$ cat config.mk
export PLATFORM = ihp-sg13g2
export DESIGN_NAME = aes_inv_round_ctrl_flat
export DESIGN_NICKNAME = d
export VERILOG_FILES = /design/src/rtl/aes_inv_round_ctrl_pkg.sv /design/src/rtl/aes_inv_round_ctrl_if.sv /design/src/rtl/aes_op_decode.sv /design/src/rtl/aes_inv_round_ctrl.sv /design/src/flat_wrapper.sv
export SDC_FILE = /design/constraint.sdc
export NUM_CORES = 1
export LEC_CHECK = 0
export BUFFER_PORTS_ARGS = -buffer_cell sg13g2_buf_2
export CELL_PAD_IN_SITES_DETAIL_PLACEMENT = 0
export CELL_PAD_IN_SITES_GLOBAL_PLACEMENT = 1
export CORE_ASPECT_RATIO = 0.6
export CORE_UTILIZATION = 44
export DETAILED_ROUTE_END_ITERATION = 12
export GPL_TIMING_DRIVEN = 0
export PLACE_DENSITY = 0.9
export SLEW_MARGIN = 20
export SYNTH_ARGS = -nofsm -noshare
export SYNTH_HDL_FRONTEND = slang
export SYNTH_SLANG_ARGS = --single-unit
export TNS_END_PERCENT = 5
$ cat constraint.sdc
create_clock -name clk -period 1.4 [get_ports clk]
set_input_delay 0.14 -clock clk [delete_from_list [all_inputs] [get_ports clk]]
set_output_delay 0.14 -clock clk [all_outputs]
set_load 0.02 [all_outputs]
$ cat src/rtl/aes_inv_round_ctrl_pkg.sv
`default_nettype none
// ============================================================================
//  Module      : aes_inv_round_ctrl_pkg
//  Description : Shared definitions for the AES-128 inverse-round sequencer:
//                FSM state encoding, step-select codes, sequence length and
//                the AddRoundKey key-index helper.
//  Revision    : 1.0 - initial release
// ============================================================================
package aes_inv_round_ctrl_pkg;

    // Controller states
    typedef enum logic [2:0] {
        ST_IDLE   = 3'd0,
        ST_EXEC   = 3'd1,
        ST_GAP    = 3'd2,
        ST_FINISH = 3'd3,
        ST_FAIL   = 3'd4
    } state_t;

    // Step selection codes presented on op_sel
    typedef enum logic [1:0] {
        OP_ARK = 2'd0,   // AddRoundKey
        OP_ISR = 2'd1,   // InvShiftRows
        OP_ISB = 2'd2,   // InvSubBytes
        OP_IMC = 2'd3    // InvMixColumns
    } op_sel_t;

    localparam int NUM_OPS    = 40;
    localparam int LAST_ROUND = 10;
    localparam int OP_CNT_W   = 6;
    localparam int KEY_IDX_W  = 4;
    localparam int BLOCK_W    = 128;

    // Round key used by the AddRoundKey op at sequence position op_cnt.
    // The ARK ops sit at positions 0, 3, 7, ..., 39, so (op_cnt+3)/4 counts
    // how many rounds have already been undone.
    function automatic logic [KEY_IDX_W-1:0] ark_key_idx(input logic [OP_CNT_W-1:0] op_cnt);
        int rounds_done;
        rounds_done = (int'(op_cnt) + 3) / 4;
        return KEY_IDX_W'(LAST_ROUND - rounds_done);
    endfunction

endpackage : aes_inv_round_ctrl_pkg
`default_nettype wire

$ cat src/rtl/aes_inv_round_ctrl_if.sv
`default_nettype none
// ============================================================================
//  Module      : aes_inv_round_ctrl_if
//  Description : Bus between the inverse-round sequencer (master) and the
//                shared AES step datapath (slave).
//                  op_en     - clock enable to the step unit
//                  op_sel    - step select (ARK/ISR/ISB/IMC)
//                  op_data   - current 128-bit state word
//                  key_idx   - round-key index for AddRoundKey (0 otherwise)
//                  op_result - step unit dataOut
//                  op_ry     - step unit ready
//  Revision    : 1.0 - initial release
// ============================================================================
interface aes_inv_round_ctrl_if;
    import aes_inv_round_ctrl_pkg::*;

    logic                  op_en;
    op_sel_t               op_sel;
    logic [BLOCK_W-1:0]    op_data;
    logic [KEY_IDX_W-1:0]  key_idx;
    logic [BLOCK_W-1:0]    op_result;
    logic                  op_ry;

    modport master (
        output op_en,
        output op_sel,
        output op_data,
        output key_idx,
        input  op_result,
        input  op_ry
    );

    modport slave (
        input  op_en,
        input  op_sel,
        input  op_data,
        input  key_idx,
        output op_result,
        output op_ry
    );

endinterface : aes_inv_round_ctrl_if
`default_nettype wire

$ cat src/rtl/aes_op_decode.sv
`default_nettype none
// ============================================================================
//  Module      : aes_op_decode
//  Description : Combinational map from op counter (0..39) to step select and
//                round-key index. Sequence:
//                  ARK(10); r=9..1: ISR, ISB, ARK(r), IMC; ISR, ISB, ARK(0)
//  Ports       : op_cnt  (in)  - position in the 40-op sequence
//                op_sel  (out) - step select
//                key_idx (out) - round key for ARK, 0 for other steps
//  Revision    : 1.0 - initial release
// ============================================================================
module aes_op_decode
    import aes_inv_round_ctrl_pkg::*;
(
    input  wire logic [OP_CNT_W-1:0]  op_cnt,
    output op_sel_t                   op_sel,
    output logic [KEY_IDX_W-1:0]      key_idx
);

    always_comb begin
        op_sel  = OP_ARK;
        key_idx = '0;
        if (op_cnt == '0) begin
            op_sel = OP_ARK;
        end else begin
            // After the leading ARK the sequence repeats with period 4,
            // phase-aligned so that op 1 is ISR.
            case (op_cnt[1:0])
                2'd1:    op_sel = OP_ISR;
                2'd2:    op_sel = OP_ISB;
                2'd3:    op_sel = OP_ARK;
                default: op_sel = OP_IMC;
            endcase
        end
        if (op_sel == OP_ARK) begin
            key_idx = ark_key_idx(op_cnt);
        end
    end

endmodule : aes_op_decode
`default_nettype wire

$ cat src/rtl/aes_inv_round_ctrl.sv
`default_nettype none
// ============================================================================
//  Module      : aes_inv_round_ctrl
//  Description : Sequencer for AES-128 decryption over a shared step
//                datapath. Loads a ciphertext block, issues 40 steps one at a
//                time (each followed by a one-cycle idle gap), and returns
//                the plaintext. Aborts with an error pulse when the step unit
//                fails to answer within TIMEOUT cycles.
//  Ports       : clk, rst          - clock, synchronous active-high reset
//                start, data_in    - request and ciphertext (IDLE only)
//                op_bus            - master side of the step-unit bus
//                busy              - operation in progress
//                done              - one-cycle pulse, data_out valid
//                error             - one-cycle pulse on step timeout
//                data_out          - plaintext, held until next start
//  Revision    : 1.0 - initial release
// ============================================================================
module aes_inv_round_ctrl
    import aes_inv_round_ctrl_pkg::*;
#(
    parameter int TIMEOUT = 16
) (
    input  wire logic                clk,
    input  wire logic                rst,
    input  wire logic                start,
    input  wire logic [BLOCK_W-1:0]  data_in,
    aes_inv_round_ctrl_if.master     op_bus,
    output logic                     busy,
    output logic                     done,
    output logic                     error,
    output logic [BLOCK_W-1:0]       data_out
);

    localparam int TO_W = $clog2(TIMEOUT + 1);

    state_t                 r_state;
    logic [BLOCK_W-1:0]     r_blk;
    logic [OP_CNT_W-1:0]    r_op_cnt;
    logic [TO_W-1:0]        r_to_cnt;

    logic [OP_CNT_W-1:0]    w_dec_cnt;
    op_sel_t                w_dec_sel;
    logic [KEY_IDX_W-1:0]   w_dec_key;

    // The step outputs are registered, so they are decoded for the op that
    // is about to start: op 0 when leaving IDLE, the following op otherwise.
    assign w_dec_cnt = (r_state == ST_IDLE) ? '0 : (r_op_cnt + OP_CNT_W'(1));

    aes_op_decode u_op_decode (
        .op_cnt  (w_dec_cnt),
        .op_sel  (w_dec_sel),
        .key_idx (w_dec_key)
    );

    always_ff @(posedge clk) begin
        if (rst) begin
            r_state        <= ST_IDLE;
            r_blk          <= '0;
            r_op_cnt       <= '0;
            r_to_cnt       <= '0;
            busy           <= 1'b0;
            done           <= 1'b0;
            error          <= 1'b0;
            data_out       <= '0;
            op_bus.op_en   <= 1'b0;
            op_bus.op_sel  <= OP_ARK;
            op_bus.op_data <= '0;
            op_bus.key_idx <= '0;
        end else begin
            done  <= 1'b0;
            error <= 1'b0;

            case (r_state)
                ST_IDLE: begin
                    if (start) begin
                        r_blk          <= data_in;
                        r_op_cnt       <= '0;
                        r_to_cnt       <= '0;
                        busy           <= 1'b1;
                        op_bus.op_en   <= 1'b1;
                        op_bus.op_sel  <= w_dec_sel;
                        op_bus.key_idx <= w_dec_key;
                        op_bus.op_data <= data_in;
                        r_state        <= ST_EXEC;
                    end
                end

                ST_EXEC: begin
                    if (op_bus.op_ry) begin
                        r_blk        <= op_bus.op_result;
                        op_bus.op_en <= 1'b0;
                        r_state      <= ST_GAP;
                    end else if (r_to_cnt == TO_W'(TIMEOUT - 1)) begin
                        // This is the last permitted EXEC cycle for this op.
                        op_bus.op_en <= 1'b0;
                        busy         <= 1'b0;
                        error        <= 1'b1;
                        r_state      <= ST_FAIL;
                    end else begin
                        r_to_cnt <= r_to_cnt + TO_W'(1);
                    end
                end

                ST_GAP: begin
                    if (r_op_cnt == OP_CNT_W'(NUM_OPS - 1)) begin
                        data_out <= r_blk;
                        done     <= 1'b1;
                        busy     <= 1'b0;
                        r_state  <= ST_FINISH;
                    end else begin
                        r_op_cnt       <= r_op_cnt + OP_CNT_W'(1);
                        r_to_cnt       <= '0;
                        op_bus.op_en   <= 1'b1;
                        op_bus.op_sel  <= w_dec_sel;
                        op_bus.key_idx <= w_dec_key;
                        op_bus.op_data <= r_blk;
                        r_state        <= ST_EXEC;
                    end
                end

                // done/error are already high for this single cycle;
                // start is not sampled here.
                ST_FINISH: r_state <= ST_IDLE;
                ST_FAIL:   r_state <= ST_IDLE;
                default:   r_state <= ST_IDLE;
            endcase
        end
    end

endmodule : aes_inv_round_ctrl
`default_nettype wire

$ cat src/flat_wrapper.sv
// flat-port wrapper written by rule: the top's interface ports become plain ports
module aes_inv_round_ctrl_flat import aes_inv_round_ctrl_pkg::*;
#(
    parameter int TIMEOUT = 16
)
  (clk, rst, start, data_in, busy, done, error, data_out, op_bus_op_en, op_bus_op_sel, op_bus_op_data, op_bus_key_idx, op_bus_op_result, op_bus_op_ry);
  aes_inv_round_ctrl_if op_bus_i ();
  input  wire logic clk;
  input  wire logic rst;
  input  wire logic start;
  input  wire logic [BLOCK_W-1:0] data_in;
  output logic busy;
  output logic done;
  output logic error;
  output logic [BLOCK_W-1:0] data_out;
  output wire logic [$bits(op_bus_i.op_en)-1:0] op_bus_op_en;
  output wire logic [$bits(op_bus_i.op_sel)-1:0] op_bus_op_sel;
  output wire logic [$bits(op_bus_i.op_data)-1:0] op_bus_op_data;
  output wire logic [$bits(op_bus_i.key_idx)-1:0] op_bus_key_idx;
  input wire logic [$bits(op_bus_i.op_result)-1:0] op_bus_op_result;
  input wire logic [$bits(op_bus_i.op_ry)-1:0] op_bus_op_ry;
  assign op_bus_op_en = op_bus_i.op_en;
  assign op_bus_op_sel = op_bus_i.op_sel;
  assign op_bus_op_data = op_bus_i.op_data;
  assign op_bus_key_idx = op_bus_i.key_idx;
  assign op_bus_i.op_result = op_bus_op_result;
  assign op_bus_i.op_ry = op_bus_op_ry;
  aes_inv_round_ctrl #(.TIMEOUT(TIMEOUT)) u_core (.clk(clk), .rst(rst), .start(start), .data_in(data_in), .op_bus(op_bus_i), .busy(busy), .done(done), .error(error), .data_out(data_out));
endmodule
# == Word level (Yosys, flattened, before mapping) ==
# Cells that the tools add are included.
# totals
regBits,408
in_bits,260
# op_classes
eq_ne,15
bitwise_logic,3
mux,38
add_sub_neg,5
reduce_logical,16
# op_table
op,n
128-bit case mux with 2 select lines,2
128-bit 2-to-1 mux,3
5-bit 2-to-1 mux,4
6-bit 2-to-1 mux,3
5-bit case mux with 3 select lines,1
4-bit 2-to-1 mux,3
6-bit case mux with 2 select lines,1
2-bit != test (second input constant),5
5-bit AND reduction,2
3-bit 2-to-1 mux,3
3-bit case mux with 3 select lines,1
1-bit 2-to-1 mux,8
2-bit 2-to-1 mux,4
4-bit case mux with 2 select lines,1
6-bit by 1-bit adder with 6-bit output (second input constant),1
6-bit by 2-bit adder with 6-bit output (second input constant),1
6-bit == test (second input constant),1
6-bit zero test,1
1-bit case mux with 3 select lines,2
2-bit case mux with 3 select lines,1
3-bit AND reduction,2
5-bit by 1-bit adder with 5-bit output (second input constant),1
5-bit by 4-bit == test with 1-bit output (second input constant),1
4-bit by 1-bit adder with 4-bit output,1
other kinds (18),24

# == Longest topological paths before layout ==
# Gate-level depths: netlist of the first run.
# depth
word_depth,10
depth_mapped,11
depth_no_buf,5

# == By module ==
# Synthesis of the first run repeated with hierarchy kept, for this count alone.
# unflattened
hier_cells,2561
area_unflattened_um2,42351.7
# by_module_without_submodules
mod,area_per_inst_um2,instances,cells_per_inst
aes_inv_round_ctrl,42201.1,1,2546
aes_op_decode,150.6,1,15

# == Least setup slack after synthesis of the first run ==
# OpenSTA, ideal clock, no wires.
# synth_timing
path_kind,register -> register
from,register u_core.r_op_cnt[2]
to,register u_core.op_bus.op_data[116] (netlist name)
setup_slack_ns,0.124
path_buffers,5
setup_ns,0.126
period_less_slack_ns,1.276
path_stages_with_launch,11
arrival_ns,1.151
path_cell_list,dfrbpq_1 buf_16 nand4_1 or4_2 buf_4 and2_1 buf_8 buf_16 buf_8 nor2_1 nor3_1
# synth_via
elab_chain_len,3
# synth_lines
element,line_no,rtl
from (decl),aes_inv_round_ctrl.sv:38,logic [OP_CNT_W-1:0] r_op_cnt;
from (signal assigned),aes_inv_round_ctrl.sv:111,r_op_cnt <= r_op_cnt + OP_CNT_W'(1);
6-bit == test,aes_inv_round_ctrl.sv:105,if (r_op_cnt == OP_CNT_W'(NUM_OPS - 1)) begin
2-bit != test (no source line),n/a,
3-bit AND reduction (no source line),n/a,
# Every way passes these cells.
# A chain may end at the register's enable or synchronous reset.

# == Worst setup path in the final report of the first run ==
# layout_timing
from,register u_core.r_op_cnt[5]
to,register u_core.op_bus.op_data[107] (netlist name)
# layout_via
elab_chain_len,3
# layout_lines
element,line_no
6-bit == test,aes_inv_round_ctrl.sv:105
2-bit != test (no source line),n/a
3-bit AND reduction (no source line),n/a
# Every way passes these cells.

==> metrics.md, run 1 <==
| Metric | Value |
|---|---|
| Comb power frac | `0.123` |
| CP max stage delay | `around 0.23 ns` |
| Pwr/cell area | `around 600 nW/um^2` |
| Synthesized area per cell | `18.8 um^2` |
| Flops & latches, synth | `408` |
| Largest delay share family, worst path | `simple AND/OR/NAND/NOR gates` |
| Crit path buf inv count | `6` |
| Crit-path max FO | `8` |
| Leak Pwr | `approximately 2400 nW` |
| Core area | `83700 um^2` |
| Final ANT Viol Nets | `0` |
| Area contributors post-synth | `dfrbpq_1, mux2_1, nor2_1, nor3_1, a22oi_1` |
| Unrepaired setup endpoints after global routing | `true` |
| Gr usage total | `0.126` |
| Internal | `25.3 mW` |
| DR iter-0 viols | `1008` |
| Slack of the critical path | `-0.0761 ns` |
| Gpl congestion | `0.560` |
| CTS tree | `built` |
| Most frequent cells in the layout | `buf_2, nor2_1, tiehi, dfrbpq_1, mux2_1` |
| Slew Limit Fails | `0` |
| Setup-failing EPs final | `161` |
| Worst slew pin tran | `0.398 ns` |
| Clk slew on worst S/H paths | `0.03 ns` |
| Max Cap Viol | `0` |
| Hold_buf cts | `0` |
| Commonest non-fill, non-tap cell in the layout | `buf_2` |
| Status | `finished with violations` |
| Worst path most repeated cell | `buf_8` |
| Synthesized area | `~37000 um^2` |
| Crit-path slowest cell | `or4_2` |
| DRC | `0` |
| Share of layout cells above drive strength 1 | `0.350` |
| Worst-case clock skew | `0.00895 ns` |
| Minimum clock period | `1.48 ns` |
| Htree depth | `3` |
| Final core occ | `0.623` |
| Top cell type's share of synthesized area | `0.536` |
| Worst path cell trace | `nand4_1, buf_1, or4_2, and2_2, buf_8, buf_16, buf_16, buf_8, buf_8, nor2_2, nor3_2` |
| Post-synth top area cell | `dfrbpq_1` |
| Die width | `411 um` |
| Crit Path Class | `reg2reg` |
| Pins over their fanout limit | `0` |
| Clock root buffer | `buf_16` |
| First-pass GRT wire length | `between 150000 and 200000 um` |
| Metal3 routed WL | `48400 um` |
| Initial antenna violation count | `0` |
| Post-DR vias/cell | `around 5.7` |
| Number of global-route vias before repair | `18900` |
| Die area | `107000 um^2` |
| Metal2 wire length | `about 55000 um` |
| Routed wl Metal4 | `3890 um` |
| Clock group share of total power | `0.332` |
| TritonCTS Sinks | `408` |
| Cells after synthesis | `1979` |
| Register share of total power | `0.545` |
| Area occupied by multi-input gates | `approximately 14000 um^2` |
| Synth Warn # | `1` |
| Antenna Cells | `0` |
| Final hold vios | `0` |
| CP arrival | `around 1.6 ns` |
| Clk buf depth | `3` |
| Dpl cells | `3057` |
| Routed wire per std cell | `34.4 um` |
| Total gr overflow | `0` |
| Initial core utilization | `0.446` |
| Largest net degree at the start of global routing | `9` |
| Layout Cells excl Fill | `approximately 3100` |
| Clock latency at the later pin of the worst-skew pair | `0.29 ns` |
| Synth cell types | `33` |
| # rows | `slightly below 60` |
| Fmax | `677 MHz` |
| Routed vias | `17800` |
| Final period util | `1.05` |
| Routed WL | `108000 um` |
| Seq/Total Area, Yosys | `0.536` |
| Crit path required time | `1.56 ns` |
| Switching power | `around 5.9 mW` |
| PortBufs | `~520` |
| Sw Ratio | `0.189` |
| P&R area growth vs syn | `39.9%` |
| Violated checks | `negative setup slack` |
| I/O pins | `526` |
| Total CTS buffers | `60` |
| FF/Latch Area | `20000 um^2` |
| Max-slew headroom | `0.841` |
| Final Net Count | `3400` |
| Fill cells | `4157` |
| Worst vdd ir | `roughly 0.014 V` |
| DR pass1 iterations | `5` |
| Die Ht | `261 um` |
| HPWL after DPL | `87700 um` |
| Post-synth top flop | `dfrbpq_1` |
| Startpoint Class | `register` |
| CP Capture Type | `register` |
| Worst min-delay path category | `in2reg` |
| Tap cells | `0` |
[power groups by stage]
stage | registers (mW) | clock network (mW) | logic (mW)
2_1_floorplan | 17.2 | 0 | 1.78
3_3_place_gp | 17.1 | 0 | 3.02
3_5_place_dp | 17.1 | 0 | 3.24
4_1_cts | 17.0 | 10.4 | 3.57
5_1_grt | 17.0 | 10.8 | 4.13
6_report | 17.0 | 10.4 | 3.84
[synth_stat cells (all sizes together), types with 2 or more instances]
cell type and count:
mux2 257, nor2b 4, nor2 530, nand4 3
nor3 266, a22oi 133, nand3b 3, xor2 2
dfrbpq 408, and3 6, buf 170, a21oi 15
o21ai 14, and2 7, inv 132, nand2b 4
nand2 9, xnor2 2, nand3 8
[final cells by class]
type	instances	share of cell area
inverters	132	0.0173
repair buffers	697	0.158
flip-flops and latches	408	0.383
tie cells	408	0.0568
clock buffers	65	0.0565
multi-input cells	1268	0.266
plain buffers	165	0.0625
[metrics by stage]
step,setup WS [ns],total power [mW],cell area (um^2),setup TNS [ns],hold WS [ns]
final,-0.0761,31.2,52200,-4.64,0.0866
after global routing,-0.213,32.0,52200,-30.47,0.0419
after CTS,-0.193,30.9,51100,-19.31,0.0392
after global placement,-0.171,20.1,45000,-18.45,0.284
after floorplan,0.124,18.9,40300,0,0.268
after detailed placement,-1.41,20.3,46100,-299.22,0.289
[state kept, by name, indices dropped and copies added, names as in the netlist]
signal                 cells
u_core.busy                1
u_core.data_out          128
u_core.done                1
u_core.error               1
u_core.op_bus.key_idx      4
u_core.op_bus.op_data    128
u_core.op_bus.op_en        1
u_core.op_bus.op_sel       2
u_core.r_blk             128
u_core.r_op_cnt            6
u_core.r_state             3
u_core.r_to_cnt            5
[repair_timing]
action                     CTS  global route
pin swaps                  114            44
cloned                       0             0
setup buffers               23             8
setup endpoints to repair  400           392
resized for setup          346           167
[worst paths after layout]
check	from	slack, ns	end	depth (start not counted)
worst max-delay path	u_core.r_op_cnt[5]	-0.08	u_core.op_bus.op_data[107]	11
worst min-delay path	rst	0.09	u_core.error	3
worst max register to register	u_core.r_op_cnt[5]	-0.08	u_core.op_bus.op_data[107]	11
worst min register to register	u_core.busy	0.30	u_core.busy	2
[tightest hold or removal path, delay by kind of cell]
kind | cells | cell delay [ns]
simple gates | 1 | 0.07
buf+inv | 2 | 0.12
[kinds of logic after synthesis]
logic type / synth area share
AND/OR/NAND/NOR: 0.181
other: 0.000195
buffers and inverters: 0.110
multiplexers: 0.125
XOR/XNOR: 0.00156
flip-flops: 0.536
AO/OA/AOI/OAI: 0.0463
[routing by layer]
layer   share of wire  vias to the layer above  GRT usage
Metal5         0.0023                        -   0.000788
Metal4          0.036                       11    0.00518
Metal3           0.45                      432      0.209
Metal2           0.51                     8474      0.299
Metal1              -                     8906          -
Power figures use the tool's default switching activity.
==> inputs of run 2 (changes only) <==
Settings changed: PLACE_DENSITY 0.9 to 0.91.
==> metrics.md, run 2 (synthesis results as in run 1) <==
| Metric | Value |
|---|---|
| Final ANT Viol Nets | `0 (unchanged)` |
| Max Cap Viol | `0 (unchanged)` |
| Post-DP Area | `46100 um^2 (unchanged)` |
| Violated checks | `negative setup slack` |
| Routed vias | `17700 (-0.43%)` |
| CTS tree | `built` |
| Total gr overflow | `0 (unchanged)` |
| Max-slew headroom | `0.818 (-0.0228)` |
| Crit-path slowest cell | `dfrbpq_1` |
| TritonCTS Sinks | `408 (unchanged)` |
| DR pass1 iterations | `7 (+2)` |
| Total power | `31.0 mW (-0.60%)` |
| Clock root buffer | `buf_16` |
| Crit-path max FO | `8 (unchanged)` |
| Minimum clock period | `1.46 ns (-0.0149 ns)` |
| Fill cells | `4159 (+0.048%)` |
| CP Capture Type | `register` |
| Die width | `411 um (unchanged)` |
| Tap cells | `0 (unchanged)` |
| Worst vdd ir | `0.00968 V (-29%)` |
| Gr usage total | `0.126 (about the same)` |
| I/O pins | `526 (unchanged)` |
| Worst min-delay path category | `in2reg` |
| Final hold vios | `0 (unchanged)` |
| DR iter-0 viols | `1032 (+2.4%)` |
| Gpl congestion | `0.551 (-1.5%)` |
| Metal3 routed WL | `47400 um (-2.1%)` |
| Core area | `83700 um^2 (unchanged)` |
| Slack of the critical path | `-0.0612 ns (+0.0149 ns)` |
| Setup-failing EPs final | `61 (-62%)` |
| Largest net degree at the start of global routing | `9 (unchanged)` |
| Pins over their fanout limit | `0 (unchanged)` |
| Clk buf depth | `3 (unchanged)` |
| Antenna Cells | `0 (unchanged)` |
| Share of layout cells above drive strength 1 | `0.330 (-0.0199)` |
| DRC | `0 (unchanged)` |
| HPWL after DPL | `87500 um (-0.25%)` |
| # rows | `59 (unchanged)` |
| Initial core utilization | `0.446 (unchanged)` |
| Leak Pwr | `2430 nW (+0.24%)` |
| Metal2 wire length | `55600 um (+0.26%)` |
| CP max stage delay | `0.18 ns (-0.05 ns)` |
| Final period util | `1.04 (-0.0106)` |
| Post-Layout Inst Area | `51900 um^2 (-0.54%)` |
| Dpl cells | `3057 (unchanged)` |
| Number of global-route vias before repair | `18800 (-0.62%)` |
| Crit path required time | `1.57 ns (about the same)` |
| Unrepaired setup endpoints after global routing | `true` |
| Startpoint Class | `register` |
| Hold_buf cts | `0 (unchanged)` |
| Status | `finished with violations` |
| Routed WL | `108000 um (-0.24%)` |
| Most frequent cells in the layout | `buf_2, nor2_1, tiehi, dfrbpq_1, mux2_1` |
| Worst path cell trace | `buf_8, nor2_2, buf_8, and2_1, buf_8, and3_1, buf_8, buf_16, buf_16, buf_2, buf_16, buf_16, a22oi_1, inv_2` |
| PortBufs | `524 (unchanged)` |
| Total CTS buffers | `60 (unchanged)` |
| Die area | `107000 um^2 (unchanged)` |
| Initial antenna violation count | `0 (unchanged)` |
| Crit Path Class | `reg2reg` |
| TNS Setup | `-1.18 ns (+3.45 ns)` |
| P&R area growth vs syn | `39.1%` |
| Pwr/cell area | `598 nW/um^2 (about the same)` |
| Layout Cells excl Fill | `3151 (+0.25%)` |
| Post-DR vias/cell | `5.63 (-0.68%)` |
| Final Net Count | `3408 (+0.24%)` |
| First-pass GRT wire length | `154000 um (+0.23%)` |
| Worst slew pin tran | `0.456 ns (+0.0572 ns)` |
| Htree depth | `3 (unchanged)` |
| Largest regs | `u_core.data_out (128), u_core.op_bus.op_data (128), u_core.r_blk (128)` |
| Commonest non-fill, non-tap cell in the layout | `buf_2` |
| Clk slew on worst S/H paths | `0.03 ns (about the same)` |
| Die Ht | `261 um (unchanged)` |
| Routed wire per std cell | `34.2 um (-0.49%)` |
| Routed wl Metal4 | `4720 um (+21%)` |
| Clock latency at the later pin of the worst-skew pair | `0.29 ns (about the same)` |
| Worst-case clock skew | `0.00545 ns (-0.00350 ns)` |
| Fmax | `684 MHz (+1.0%)` |
| CP arrival | `1.63 ns (about the same)` |
| Slew Limit Fails | `0 (unchanged)` |
-- run 2: cell count changes in the layout (fill, tap and decap cells not counted), moves of 2 or more --
cell    before  now
buf_1       86  103
buf_16     126  124
buf_4       57   49
mux2_1     255  257
mux2_2       2    0
nor2_1     427  470
nor2_2     103   60
nor3_1     225  232
nor3_2      41   34
-- run 2: area by class of cell --
| class | count | area, um^2 | share of cell area |
|---|---|---|---|
| inverter | 132 | 907 | 0.0175 |
| sequential | 408 | 20000 | 0.385 |
| timing repair buffer | 706 | 8200 | 0.158 |
| buffer | 164 | 3200 | 0.0617 |
| tie | 408 | 2960 | 0.0571 |
| multi-input combinational | 1268 | 13700 | 0.264 |
| clock buffer | 65 | 2950 | 0.0568 |
-- run 2: metrics by stage --
stage | worst slack [ns] | utilization | hold WS [ns]
2_1_floorplan | 0.124 | - | 0.268
3_3_place_gp | -0.165 | 0.538 | 0.283
3_5_place_dp | -1.45 | 0.550 | 0.287
4_1_cts | -0.150 | 0.608 | 0.0337
5_1_grt | -0.131 | 0.620 | 0.0353
6_report | -0.0612 | 0.620 | 0.0842
-- run 2: path summary, 6_finish.rpt --
kind	startpoint	end	slack, ns	depth (start not counted)
hold reg to reg	u_core.op_bus.op_data[79]	u_core.op_bus.op_data[79]	0.31	2
setup / recovery	u_core.r_state[2]	u_core.data_out[114]	-0.06	14
setup reg to reg	u_core.r_state[2]	u_core.data_out[114]	-0.06	14
hold / removal	rst	u_core.error	0.08	3
-- run 2: layer usage --
metal,vias to the layer above,part of all wire,track usage
Metal1,8919,-,-
Metal2,8340,0.52,0.303
Metal3,484,0.44,0.204
Metal4,4,0.044,0.00950
Metal5,-,0.00033,0
-- run 2: report_power, final --
group | switching (mW) | total, mW | internal [mW]
sequential | 0.335 | 17.0 | 16.7
clock | 3.57 | 10.3 | 6.74
combinational | 1.89 | 3.70 | 1.80
-- run 2: worst max-delay path, delay by kind of cell (launching register included) --
family | cells | cell delay (ns)
DFF | 1 | 0.18
AOI/OAI and AO/OA | 1 | 0.06
buffers and inverters | 10 | 0.79
and+or+nand+nor | 3 | 0.31
-- run 2: what timing repair did --
item,CTS,global route
setup endpoints to repair,399,382
gates resized for setup,325,116
cloned,0,0
setup buffers,22,16
pin swaps,104,53
hold endpoints to repair,0,0
